### config.mk
export PLATFORM = asap7
export DESIGN_NAME = dendrite_accum_flat
export DESIGN_NICKNAME = d
export VERILOG_FILES = /design/src/rtl/dendrite_accum_if.sv /design/src/rtl/dendrite_accum.sv /design/src/flat_wrapper.sv
export SDC_FILE = /design/constraint.sdc
export NUM_CORES = 1
export LEC_CHECK = 0
export BUFFER_PORTS_ARGS = -buffer_cell BUFx4_ASAP7_75t_R
export CAP_MARGIN = 20
export CORE_MARGIN = 1
export CORE_UTILIZATION = 40
export CORNER = WC
export DETAILED_ROUTE_END_ITERATION = 6
export SYNTH_ARGS = -nofsm -noshare
export SYNTH_HDL_FRONTEND = slang
export SYNTH_SLANG_ARGS = --single-unit
### constraint.sdc
# times in ps, capacitances in fF
create_clock -name clk -period 1060 [get_ports clk]
set_clock_uncertainty 20 [all_clocks]
set_input_delay 0 -clock clk [delete_from_list [all_inputs] [get_ports clk]]
set_output_delay 0 -clock clk [all_outputs]
set_load 3 [all_outputs]
### src/rtl/dendrite_accum_if.sv
// Spike-event handshake and soma-facing result bus for dendrite_accum.
interface dendrite_accum_if #(
    parameter int unsigned IDX_W = 4,
    parameter int unsigned W_W   = 8
) ();
    logic             ev_valid;
    logic [IDX_W-1:0] ev_idx;
    logic             ev_ready;
    logic             out_valid;
    logic [W_W-1:0]   weight_out;
    logic [7:0]       dt_out;

    modport master (
        output ev_valid, ev_idx,
        input  ev_ready, out_valid, weight_out, dt_out
    );

    modport slave (
        input  ev_valid, ev_idx,
        output ev_ready, out_valid, weight_out, dt_out
    );
endinterface

### src/rtl/dendrite_accum.sv
// Dendrite accumulator: per-step saturating sum of synapse weights, emitted on tick.
// Optional macro DENDRITE_SAT_FLAG_EN adds a sat_flag output.
module dendrite_accum #(
    parameter int unsigned N_SYN = 16,
    parameter int unsigned IDX_W = 4,
    parameter int unsigned W_W   = 8
) (
    input  logic             clk,
    input  logic             rst,
    input  logic             kill,
    input  logic             cfg_we,
    input  logic [IDX_W-1:0] cfg_addr,
    input  logic [W_W-1:0]   cfg_wdata,
    input  logic             tick,
    output logic             busy,
`ifdef DENDRITE_SAT_FLAG_EN
    output logic             sat_flag,
`endif
    dendrite_accum_if.slave  ev
);

    localparam int unsigned A_W = (N_SYN > 1) ? $clog2(N_SYN) : 1;

    typedef enum logic [1:0] {
        ACCUM,
        FLUSH,
        DISABLED
    } state_t;

    state_t         state;
    state_t         state_next;

    logic [W_W-1:0] table_q [N_SYN];
    logic [W_W-1:0] rd_w;
    logic           pipe_v;
    logic [W_W-1:0] acc;
    logic [7:0]     dt;

    logic           accept;
    logic           ev_in_range;
    logic           cfg_in_range;
    logic [W_W:0]   sum_wide;
    logic [W_W-1:0] sum_sat;
    logic           sum_ovf;
    logic [7:0]     dt_inc;

    always_ff @(posedge clk or negedge rst) begin
        if (!rst) begin
            state <= ACCUM;
        end else begin
            state <= state_next;
        end
    end

    always_comb begin
        state_next  = state;
        ev.ev_ready = 1'b0;
        busy        = 1'b0;
        case (state)
            ACCUM: begin
                ev.ev_ready = !kill;
                if (kill) begin
                    state_next = DISABLED;
                end else if (tick) begin
                    state_next = FLUSH;
                end
            end
            FLUSH: begin
                busy       = 1'b1;
                state_next = kill ? DISABLED : ACCUM;
            end
            DISABLED: begin
                state_next = DISABLED;
            end
            default: begin
                state_next = ACCUM;
            end
        endcase
    end

    always_comb begin
        accept       = ev.ev_valid && ev.ev_ready;
        ev_in_range  = 32'(ev.ev_idx) < N_SYN;
        cfg_in_range = 32'(cfg_addr) < N_SYN;
        sum_wide     = {1'b0, acc} + {1'b0, (pipe_v ? rd_w : '0)};
        sum_ovf      = sum_wide[W_W];
        sum_sat      = sum_ovf ? '1 : sum_wide[W_W-1:0];
        dt_inc       = (dt == 8'hFF) ? dt : dt + 8'd1;
    end

    // Nonblocking write alongside the lookup read gives read-before-write.
    always_ff @(posedge clk or negedge rst) begin
        if (!rst) begin
            for (int unsigned i = 0; i < N_SYN; i++) begin
                table_q[i] <= '0;
            end
        end else if (cfg_we && cfg_in_range) begin
            table_q[cfg_addr[A_W-1:0]] <= cfg_wdata;
        end
    end

    always_ff @(posedge clk or negedge rst) begin
        if (!rst) begin
            rd_w <= '0;
        end else if (accept) begin
            rd_w <= ev_in_range ? table_q[ev.ev_idx[A_W-1:0]] : '0;
        end
    end

    // The FLUSH cycle folds in the last in-flight weight and emits directly
    // from that combined sum, so the tick-cycle event lands in the closing step.
    always_ff @(posedge clk or negedge rst) begin
        if (!rst) begin
            pipe_v        <= 1'b0;
            acc           <= '0;
            dt            <= '0;
            ev.out_valid  <= 1'b0;
            ev.weight_out <= '0;
            ev.dt_out     <= '0;
        end else begin
            ev.out_valid <= 1'b0;
            pipe_v       <= accept;
            case (state)
                ACCUM: begin
                    if (kill) begin
                        acc    <= '0;
                        pipe_v <= 1'b0;
                    end else if (pipe_v) begin
                        acc <= sum_sat;
                    end
                end
                FLUSH: begin
                    if (kill) begin
                        acc    <= '0;
                        pipe_v <= 1'b0;
                    end else if (sum_sat != '0) begin
                        ev.out_valid  <= 1'b1;
                        ev.weight_out <= sum_sat;
                        ev.dt_out     <= dt_inc;
                        acc           <= '0;
                        dt            <= '0;
                    end else begin
                        acc <= '0;
                        dt  <= dt_inc;
                    end
                end
                default: begin
                    acc    <= '0;
                    pipe_v <= 1'b0;
                end
            endcase
        end
    end

`ifdef DENDRITE_SAT_FLAG_EN
    logic sat_seen;

    always_ff @(posedge clk or negedge rst) begin
        if (!rst) begin
            sat_seen <= 1'b0;
            sat_flag <= 1'b0;
        end else begin
            sat_flag <= 1'b0;
            case (state)
                ACCUM: begin
                    if (kill) begin
                        sat_seen <= 1'b0;
                    end else if (pipe_v && sum_ovf) begin
                        sat_seen <= 1'b1;
                    end
                end
                FLUSH: begin
                    if (!kill && sum_sat != '0) begin
                        sat_flag <= sat_seen || sum_ovf;
                    end
                    sat_seen <= 1'b0;
                end
                default: begin
                    sat_seen <= 1'b0;
                end
            endcase
        end
    end
`endif

endmodule
### src/flat_wrapper.sv
// flat-port wrapper written by rule: the top's interface ports become plain ports
module dendrite_accum_flat 
#(
    parameter int unsigned N_SYN = 16,
    parameter int unsigned IDX_W = 4,
    parameter int unsigned W_W   = 8
)
  (clk, rst, kill, cfg_we, cfg_addr, cfg_wdata, tick, busy, ev_ev_valid, ev_ev_idx, ev_ev_ready, ev_out_valid, ev_weight_out, ev_dt_out);
  dendrite_accum_if #(.IDX_W(IDX_W), .W_W(W_W)) ev_i ();
  input  logic clk;
  input  logic rst;
  input  logic kill;
  input  logic cfg_we;
  input  logic [IDX_W-1:0] cfg_addr;
  input  logic [W_W-1:0] cfg_wdata;
  input  logic tick;
  output logic busy;
  input wire logic [$bits(ev_i.ev_valid)-1:0] ev_ev_valid;
  input wire logic [$bits(ev_i.ev_idx)-1:0] ev_ev_idx;
  output wire logic [$bits(ev_i.ev_ready)-1:0] ev_ev_ready;
  output wire logic [$bits(ev_i.out_valid)-1:0] ev_out_valid;
  output wire logic [$bits(ev_i.weight_out)-1:0] ev_weight_out;
  output wire logic [$bits(ev_i.dt_out)-1:0] ev_dt_out;
  assign ev_i.ev_valid = ev_ev_valid;
  assign ev_i.ev_idx = ev_ev_idx;
  assign ev_ev_ready = ev_i.ev_ready;
  assign ev_out_valid = ev_i.out_valid;
  assign ev_weight_out = ev_i.weight_out;
  assign ev_dt_out = ev_i.dt_out;
  dendrite_accum #(.N_SYN(N_SYN), .IDX_W(IDX_W), .W_W(W_W)) u_core (.clk(clk), .rst(rst), .kill(kill), .cfg_we(cfg_we), .cfg_addr(cfg_addr), .cfg_wdata(cfg_wdata), .tick(tick), .busy(busy), .ev(ev_i));
endmodule
Word-level counts from Yosys, hierarchy flattened --
Cells that the tools add are included.
Storage, ports and cells: output and inout port bits 19, bits of input ports 22, bits in registers 172, logic and storage cells 69
Operators by class: magnitude comparators 3, add/sub/neg operators 2, equal/unequal tests 5, bitwise gates (word level) 3, reduce and logical (&&, ||, !) cells 8, muxes and demuxes 24
Operators by type and width (count):
- $bwmux 128 | 1
- $mux 8 | 10
- $bmux 8 s4 | 1
- $demux 8 s4 | 1
- $ge 5x5->1 const B | 2
- $not 4->5 | 2
- $add 8x8->9 | 1
- $add 8x1->8 const B | 1
- $eq 8x8->1 const B | 1
- $reduce_bool 8->1 | 1
- $mux 1 | 7
- $mux 2 | 3
- $pmux 2 s3 | 1
- $lt 5x1->1 const B | 1
- $ne 3x2->1 const B | 1
- $ne 3x3->1 const B | 1
- $reduce_and 3->1 | 1
- $eq 2x1->1 const B | 1
- $eq 2x2->1 const B | 1
- $logic_and 1x1->1 | 2
- $logic_not 2->1 | 1
- $reduce_and 2->1 | 1
- $reduce_or 2->1 | 1
- $logic_not 1->1 | 1
- $not 1->1 | 1

Logic depth before layout (Yosys ltp) --
Gate-level depths: netlist (run 1).
word-level depth 7, mapped depth 18, mapped depth without buffers 12

Worst setup path after synthesis (run 1) --
Ideal clock, no wire load.
path kind register to register, start point reg u_core.pipe_v, end point reg u_core.ev.dt_out[2] (netlist name), setup slack 248.1 ps, required time 1005.7 ps, clock period less this slack 811.9 ps, cell stages (with the launch flop) 19, arrival time 757.6 ps, library setup time 34.3 ps, buffers on the path 6, cells stage by stage DFFASRHQNx1 BUFx6f BUFx3 BUFx2 OR3x1 INVx1 FAx1 OA21x2 OA33x2 OA21x2 OA21x2 OA211x2 BUFx6f AND4x2 BUFx6f OR2x6 INVx4 BUFx12f OA21x2
On the way: word-level cells in the longest chain between the ends 5
Ends and longest elaborated chain:
- from (decl) | line dendrite_accum.sv:35 | logic pipe_v;
- from (signal assigned) | line dendrite_accum.sv:122 | pipe_v <= accept;
- $mux 8 | line dendrite_accum.sv:85 | sum_wide = {1'b0, acc} + {1'b0, (pipe_v ? rd_w : '0)};
- $add 8x8->9 | line dendrite_accum.sv:85
- $mux 8 | line dendrite_accum.sv:87 | sum_sat = sum_ovf ? '1 : sum_wide[W_W-1:0];
- $reduce_bool 8->1 | line dendrite_accum.sv:136 | end else if (sum_sat != '0) begin
- $reduce_and 3->1 (no source line)
No other way between the ends. A chain may end at the register's enable or synchronous reset.

Worst setup path after layout (run 1) --
start point reg u_core.pipe_v, end point reg u_core.ev.dt_out[6] (netlist name)
On the way: word-level cells in the longest chain between the ends 5
Ends and longest elaborated chain (line):
- $mux 8 | dendrite_accum.sv:85
- $add 8x8->9 | dendrite_accum.sv:85
- $mux 8 | dendrite_accum.sv:87
- $reduce_bool 8->1 | dendrite_accum.sv:136
- $reduce_and 3->1 (no source line)
No other way between the ends.

==> flow_summary.toml, run 1 <==
[clock_network]
clk_pin_slew_worst_paths_ps = 27
clkLatencyLatePin_ps = 130
cts_tree = "built"
post-cts-setup-buffers = 0
cts.sinks = 172
cts_max_level = 4
cts-buffers-inserted = 17
max-clock-path-buffers = 2
root_buffer = "BUFx4"

[synthesis]
netlist_top_cells_area = "DFFASRHQNx1, AO21x1, NAND2x1"
synth_top_area_share = 0.474
synthFlopType = "DFFASRHQNx1"
ys_seq_elements = 172
synth.largest_area_cell = "DFFASRHQNx1"
syn_avg_cell_area_um2 = 0.139
ys_types = 41
synth_async_sr_flop_share = 1.00
ys_seq_area_frac = 0.474
ys_warn_count = 1
yosysMostFrequentCell = "DFFASRHQNx1"
syn-instance-count = 987
synth_area_um2 = 137
synth_commonest_cells = "DFFASRHQNx1, AO21x1, NAND2x1"

[place]
post-dp-hpwl_um = 1780
placed_cells_incl_taps = 1256
io_buffer_count = 40
globalplace.congestion = 0.558

[power]
power.leakage_nw = 1410
p_per_area_mw_per_mm2 = 3190
combPwrFrac = 0.316
switchingPower_w = 0.000162
seq_power_share = 0.440
p_int_w = 0.000337
swShare = 0.323
ir_drop_mv = 1.16
clockPowerShare = 0.243

[routing]
vias_per_cell = 7.03
wl_m3_um = 1400
drc = 0
ant_nets = 0
drt-total-wl_um = 2820
vias = 9510
wl_m4_um = 226
drtIter0Drc = 193
wl_per_cell_um = 2.08
firstDrtPassIters = 4
wl_m2_um = 1150

[global_routing]
grt_pass1_wl_um = 4430
grt_max_degree = 78
grt.total_usage = 0.0813
gr-total-overflow = 0
grt_pass1_vias = 8401

[timing]
slew_headroom = 0.215
timing.fmax_ghz = 1.20
rsz0062_at_grt = "false"
finalHoldViolCount = 0
period_minus_slack_ps = 836
setup_viol = 0
final_max_slew_viol_count = 0
tightest_slew_ps = 251
finalSetupTns_ps = 0
min_period_over_period = 0.788

[setup_path]
worstPathCellList = "NOR2x2 > FAx1 > OA21x2 > OA33x2 > OA21x2 > OA21x2 > AO22x1 > AND4x2 > OR2x6 > INVx4 > OAI21x1"
cp-start-kind = "register"
slowest_stage = "DFFASRHQNx1"
cp_top_family = "compound AO/OA/AOI/OAI gates"
cp.buffers_inverters = 1
cpPeakStageDelay_ps = 179
crit_fanout = 19
cp_common_cell = "OA21x2"
critical_path_class = "reg2reg"
cp.required_ps = 1136
arrival_ps = 911
worst_setup_path_end_kind = "register"

[layout]
area_delta_synth_final_pct = 14.1
layout.area.seq_um2 = 65.2
multi_input_area_um2 = 61.0
nFillCells = 1735
stdcell_count = 1352
final_nets = 1227
drive_gt1_frac = 0.283
diodes = 0

[outcome]
outcome = "finished, final reports clean"

[floorplanning]
initial_core_util = 0.405
core_area_um2 = 339
die_h_um = 20.5
die_w_um = 20.5
ios = 41
die_area_um2 = 422
std_cell_rows = 68

[min_path]
hold_path.class = "in2reg"

[job]
cap_violations = 0
==> tightest hold or removal path: cells and delay by family <==
kind	cells	cell delay (ps)
AO/OA/AOI/OAI	1	39
buffers and inverters	4	89
AND/OR/NAND/NOR	1	48
==> repair_timing <==
item / in CTS / in global routing
hold buffers: 64 / 1
setup endpoints to repair: 0 / 0
endpoints found under the hold margin: 247 / 2
==> per-stage QoR <==
stage	worst slack (ps)	hold WS, ps	util	total power [W]	area [µm²]
global placement	237	11.1	0.433	0.000374	147
global route	191	1.33	0.462	0.000518	157
floorplan	248	-48.2	-	0.000348	145
finish	224	3.84	0.462	0.000500	157
detailed placement	229	10.7	0.433	0.000375	147
CTS	225	0.381	0.462	0.000503	157
==> kinds of logic after synthesis <==
| group | Yosys count | share of synthesized area |
|---|---|---|
| AOI/OAI and AO/OA | 309 | 0.232 |
| xor gates and xnor gates | 9 | 0.0106 |
| adders and majority gates | 3 | 0.00339 |
| buffers and inverters | 188 | 0.0813 |
| DFF | 172 | 0.474 |
| other | 1 | 0.000318 |
| and+or+nand+nor | 305 | 0.198 |
==> per-layer routing <==
metal,vias up,global-route usage,part of all wire
M5,0,0.0151,0.013
M1,3533,-,-
M3,470,0.162,0.50
M2,5461,0.200,0.41
M6,0,0,0
M4,46,0.0203,0.080
M7,-,0,0
==> state kept, by name, indices dropped and copies added, names as in the netlist <==
name / count
u_core.ev.weight_out: 8
u_core.dt: 8
u_core.state: 2
u_core.pipe_v: 1
u_core.rd_w: 8
u_core.table_q: 128
u_core.acc: 8
u_core.ev.out_valid: 1
u_core.ev.dt_out: 8
==> area by class of cell <==
type	count	share of cell area
multi-input combinational	626	0.389
clock buffer	19	0.0237
sequential	172	0.416
inverter	105	0.0296
clock inverter	12	0.00828
timing repair buffer	110	0.0601
tie	172	0.0480
tap	136	0.0253
==> cell usage in the layout, fill, tap and decap left out, types with 2 or more instances in the layout <==
cell type,count
DFFASRHQNx1,172
TIEHIx1,172
AO21x1,113
NAND2x1,109
INVx1,104
NOR2x1,89
OA21x2,84
OA211x2,69
BUFx2,67
OR3x1,44
BUFx4,40
OAI21x1,27
AND2x2,24
BUFx10,16
AND3x1,15
OR2x2,8
XNOR2x2,6
OR4x1,4
AO32x1,4
INVx4,4
INVx3,4
BUFx8,4
AOI21x1,3
AND5x1,3
AND4x1,3
INVx5,3
AO221x1,2
MAJx2,2
NAND3x1,2
OAI22x1,2
XOR2x2,2
==> worst paths after layout <==
check	startpoint	end	slack (ps)	depth (start not counted)
max	u_core.pipe_v	u_core.ev.dt_out[6]	224	11
min	kill	u_core.acc[6]	4	6
max reg2reg	u_core.pipe_v	u_core.ev.dt_out[6]	224	11
min reg2reg	u_core.ev.dt_out[1]	u_core.ev.dt_out[1]	63	1
max in group asynchronous	rst	u_core.table_q[99]	911	6
min in group asynchronous	rst	u_core.table_q[45]	5	6
==> power by group through the flow <==
stage	registers, W	logic (W)	clock network (W)
6_report	0.000220	0.000158	0.000122
5_1_grt	0.000223	0.000167	0.000128
4_1_cts	0.000221	0.000159	0.000124
3_5_place_dp	0.000223	0.000152	0
3_3_place_gp	0.000223	0.000151	0
2_1_floorplan	0.000218	0.000130	0
Note: power is estimated with default switching activity, not from simulation.
==> run 2: changes to the inputs <==
==> constraint.sdc (replaced) <==
# times in ps, capacitances in fF
create_clock -name clk -period 740 [get_ports clk]
set_clock_uncertainty 20 [all_clocks]
set_input_delay 0 -clock clk [delete_from_list [all_inputs] [get_ports clk]]
set_output_delay 0 -clock clk [all_outputs]
set_load 3 [all_outputs]
==> flow_summary.toml, run 2 (synthesized netlist as in run 1, its figures left out) <==
[clock_network]
clkLatencyLatePin_ps = 128
hold_buffers = 66
cts_max_level = 4
cts_tree = "built"
post-cts-setup-buffers = 0
max-clock-path-buffers = 2
cts.sinks = 172
root_buffer = "BUFx4"
cts-buffers-inserted = 17
clk_pin_slew_worst_paths_ps = 26

[power]
swShare = 0.318
ir_drop_mv = 1.95
power.leakage_nw = 1420
clockPowerShare = 0.242
p_int_w = 0.000489
combPwrFrac = 0.322
seq_power_share = 0.436
p_per_area_mw_per_mm2 = 4580
switchingPower_w = 0.000228

[floorplanning]
die_w_um = 20.5
die_h_um = 20.5
std_cell_rows = 68
die_area_um2 = 422
initial_core_util = 0.405
ios = 41
core_area_um2 = 339

[timing]
finalHoldViolCount = 0
min_period_over_period = 0.953
timing.fmax_ghz = 1.42
final_max_slew_viol_count = 0
hold_slack_ps = 1.65
period_minus_slack_ps = 705
rsz0062_at_grt = "false"
slew_headroom = 0.243
setup_viol = 0
tightest_slew_ps = 242

[setup_path]
cp-start-kind = "register"
reg2regPathDepth = 10
arrival_ps = 778
worstPathCellList = "BUFx3 > NOR2x1 > AO222x2 > AO32x1 > AOI21x1 > AND5x1 > AND4x2 > BUFx2 > AND3x1 > AO21x1"
worst_setup_path_end_kind = "register"
rr_endpoint = "u_core.dt[5]"
crit_fanout = 23
rr_startpoint = "u_core.pipe_v"
cp.buffers_inverters = 2
critical_path_class = "reg2reg"
cp_top_family = "simple AND/OR/NAND/NOR gates"
rrSetupSlack_ps = 35
slowest_stage = "DFFASRHQNx1"
cp.required_ps = 814
cpPeakStageDelay_ps = 106

[global_routing]
grt_pass1_vias = 8541
grt_pass1_wl_um = 4500
grt_max_degree = 71
gr-total-overflow = 0
grt.total_usage = 0.0826

[layout]
drive_gt1_frac = 0.286
largest_reg_flops = 128
regMostFlops = "u_core.table_q"
final_cell_area_um2 = 157
layout_common_cells = "DFFASRHQNx1, TIEHIx1, AO21x1"
final_nets = 1233
nFillCells = 1772
diodes = 0
area_delta_synth_final_pct = 14.3

[routing]
vias_per_cell = 7.00
wl_per_cell_um = 2.12
drt-total-wl_um = 2870
ant_nets = 0
drtIter0Drc = 258
wl_m4_um = 207
drc = 0
wl_m3_um = 1420
vias = 9504
wl_m2_um = 1200
firstDrtPassIters = 4

[place]
globalplace.congestion = 0.536
post-dp-hpwl_um = 1810
dpl_cell_area_um2 = 147
io_buffer_count = 40

[job]
cap_violations = 0

[outcome]
outcome = "finished, final reports clean"

[min_path]
hold_path.class = "in2async"
-- run 2: cell types whose count changed in the layout (fill, tap and decap cells not counted) --
cell	change
BUFx2	+7
INVx4	+2
INVx6	-1
BUFx5	+1
INVx5	-2
BUFx10	+1
INVx3	-1
CKINVDCx5p33	-1
-- run 2: layout make-up --
cell class                 count  area (µm²)  share of cell area
sequential                   172        65.2               0.415
multi-input combinational    626        61.0               0.388
timing repair buffer         116        9.90              0.0630
tie                          172        7.52              0.0479
inverter                     105        4.64              0.0295
clock buffer                  22        4.07              0.0259
tap                          136        3.97              0.0252
clock inverter                 9       0.758             0.00483
-- run 2: worst max-delay path by stage --
stage,start,endpoint,cells after the start
final,u_core.pipe_v,u_core.dt[5],10
after global routing,u_core.pipe_v,u_core.dt[4],10
after CTS,u_core.pipe_v,u_core.dt[5],10
after detailed placement,u_core.pipe_v,u_core.dt[4],10
after global placement,u_core.pipe_v,u_core.dt[4],10
after floorplan,u_core.pipe_v,u_core.ev.dt_out[2],18
-- run 2: metrics by stage --
step                       util  TNS [ps]  instances  worst slack (ps)  power [W]
after floorplan               -      -307       1158             -34.3   0.000499
final                     0.463         0       1358              35.1   0.000719
after detailed placement  0.435         0       1261              41.8   0.000539
after global routing      0.463         0       1358              14.2   0.000744
after global placement    0.435         0       1261              47.9   0.000538
after CTS                 0.463         0       1358              37.0   0.000723
-- run 2: power groups by stage --
stage,Clock (W),Sequential [W],Combinational (W)
6_report,0.000174,0.000313,0.000231
4_1_cts,0.000178,0.000314,0.000232
5_1_grt,0.000183,0.000317,0.000243
3_3_place_gp,0,0.000317,0.000221
3_5_place_dp,0,0.000317,0.000222
2_1_floorplan,0,0.000312,0.000186
-- run 2: layer usage --
| layer | part of all wire | GRT usage | vias up |
|---|---|---|---|
| M2 | 0.42 | 0.207 | 5507 |
| M7 | 0 | 0 | - |
| M4 | 0.072 | 0.0165 | 45 |
| M1 | - | - | 3545 |
| M3 | 0.50 | 0.163 | 407 |
| M6 | 0 | 0 | 0 |
| M5 | 0.016 | 0.0175 | 0 |
-- run 2: worst register-to-register path, stage delays in order (launching register included) --
cell and delay, ps:
DFFASRHQNx1 106, BUFx3 76, NOR2x1 48, AO222x2 70
AO32x1 61, AOI21x1 34, AND5x1 69, AND4x2 61
BUFx2 55, AND3x1 46, AO21x1 25
==> run 3: changes to the inputs <==
--- a/config.mk
+++ b/config.mk
@@ -6,11 +6,12 @@
 export NUM_CORES = 1
 export LEC_CHECK = 0
 export BUFFER_PORTS_ARGS = -buffer_cell BUFx4_ASAP7_75t_R
-export CAP_MARGIN = 20
+export CAP_MARGIN = 40
 export CORE_MARGIN = 1
-export CORE_UTILIZATION = 40
+export CORE_UTILIZATION = 35
 export CORNER = WC
 export DETAILED_ROUTE_END_ITERATION = 6
+export SETUP_SLACK_MARGIN = 5.0
 export SYNTH_ARGS = -nofsm -noshare
 export SYNTH_HDL_FRONTEND = slang
 export SYNTH_SLANG_ARGS = --single-unit
==> flow_summary.toml, run 3 (synthesized netlist as in run 1, its figures left out) <==
[setup_path]
critical_path_class = "reg2reg"
arrival_ps = 784
crit_fanout = 17
startpoint = "u_core.pipe_v"
worst_setup_path_end_kind = "register"
rr_startpoint = "u_core.pipe_v"
cp-start-kind = "register"
cp.required_ps = 816

[routing]
wl_m4_um = 217
vias = 9521
drt-total-wl_um = 2850
ant_nets = 0
firstDrtPassIters = 4
vias_per_cell = 6.94
wl_per_cell_um = 2.08
drtIter0Drc = 195
wl_m3_um = 1390
wl_m2_um = 1190
drc = 0

[power]
power.leakage_nw = 1440
switchingPower_w = 0.000226
clockPowerShare = 0.260
swShare = 0.308
p_per_area_mw_per_mm2 = 4640
total_power_w = 0.000734
combPwrFrac = 0.313
seq_power_share = 0.427
ir_drop_mv = 1.66
p_int_w = 0.000506

[timing]
period_minus_slack_ps = 708
timing.fmax_ghz = 1.41
rsz0062_at_grt = "false"
tightest_slew_ps = 242
setup_viol = 0
finalHoldViolCount = 0
final_max_slew_viol_count = 0
min_period_over_period = 0.956
finalSetupTns_ps = 0
slew_headroom = 0.245

[layout]
diodes = 0
area_delta_synth_final_pct = 15.1
final_util = 0.406
multi_input_area_um2 = 61.0
regMostFlops = "u_core.table_q"
nFillCells = 1930
layout.area.seq_um2 = 65.2
layout_common_cells = "DFFASRHQNx1, TIEHIx1, AO21x1"
drive_gt1_frac = 0.288
largest_reg_flops = 128
final_nets = 1235

[place]
post-dp-hpwl_um = 1780
globalplace.congestion = 0.549
io_buffer_count = 40

[floorplanning]
core_area_um2 = 390
die_h_um = 21.8
ios = 41
initial_core_util = 0.353
die_area_um2 = 476
die_w_um = 21.8
std_cell_rows = 73

[clock_network]
cts_max_level = 4
cts.sinks = 172
clkLatencyLatePin_ps = 131
root_buffer = "BUFx4"
cts-buffers-inserted = 17
max-clock-path-buffers = 2
clk_pin_slew_worst_paths_ps = 26
post-cts-setup-buffers = 0
cts_tree = "built"

[global_routing]
gr-total-overflow = 0
grt_pass1_wl_um = 4440
grt_pass1_vias = 8339
grt.total_usage = 0.0727
grt_max_degree = 81

[outcome]
outcome = "finished, final reports clean"

[job]
cap_violations = 0

[min_path]
hold_path.class = "in2reg"
min_from = "cfg_wdata[7]"
[run 3: cell count changes in the layout (fill, tap and decap cells not counted), sizes merged]
| cell | previous run | this run |
|---|---|---|
| INV | 114 | 111 |
| BUF | 138 | 144 |
[run 3: critical path, stage by stage, from the launching register on]
cell         delay (ps)
DFFASRHQNx1         115
OR3x1                55
INVx1                22
FAx1                 46
OA21x2               47
OA33x2               56
OA21x2               36
XNOR2x2              46
OA21x2               39
AND4x2               61
BUFx3                56
AND3x1               47
AO21x1               24
[run 3: path summary, 6_finish.rpt]
check / end / slack [ps] / depth (start not counted)
max: u_core.dt[2] / 32 / 12
min: u_core.table_q[23] / 12 / 5
max reg2reg: u_core.dt[2] / 32 / 12
min reg2reg: u_core.ev.dt_out[6] / 62 / 1
max in group asynchronous: u_core.table_q[100] / 590 / 7
min in group asynchronous: u_core.ev.dt_out[1] / 20 / 7
[run 3: repair_timing]
item                                    in CTS  in global routing
hold buffers                                66                  2
hold endpoints to repair                   253                 12
endpoints found under the setup margin       0                  7
[run 3: metrics by stage]
stage / worst slack (ps) / instance area, µm² / hold slack, ps / cells
floorplan: -34.3 / 145 / -48.2 / 1158
finish: 32.4 / 158 / 12.2 / 1371
global placement: 38.2 / 148 / 7.84 / 1271
global route: 5.69 / 158 / 5.97 / 1371
CTS: 25.2 / 158 / 0.513 / 1369
detailed placement: 29.2 / 148 / 8.51 / 1271
[run 3: final cells by class]
class | instances | share of cell area
Tie cell | 172 | 0.0476
Inverter | 105 | 0.0293
Tap cell | 146 | 0.0269
Clock inverter | 6 | 0.00350
Multi-Input combinational cell | 626 | 0.386
Sequential cell | 172 | 0.412
Clock buffer | 26 | 0.0311
Timing Repair Buffer | 118 | 0.0638
[run 3: layer usage]
layer | global-route usage | vias to the layer above | part of all wire
M7 | 0 | - | 0
M6 | 0 | 0 | 0
M5 | 0.0162 | 0 | 0.016
M4 | 0.0180 | 38 | 0.076
M3 | 0.144 | 427 | 0.49
M2 | 0.178 | 5507 | 0.42
M1 | - | 3549 | -
[run 3: power groups by stage]
stage                     combinational, W  sequential (W)  clock, W
after detailed placement          0.000221        0.000317         0
final                             0.000230        0.000313  0.000191
after global routing              0.000243        0.000317  0.000201
after CTS                         0.000231        0.000313  0.000194
after floorplan                   0.000186        0.000312         0
after global placement            0.000220        0.000317         0
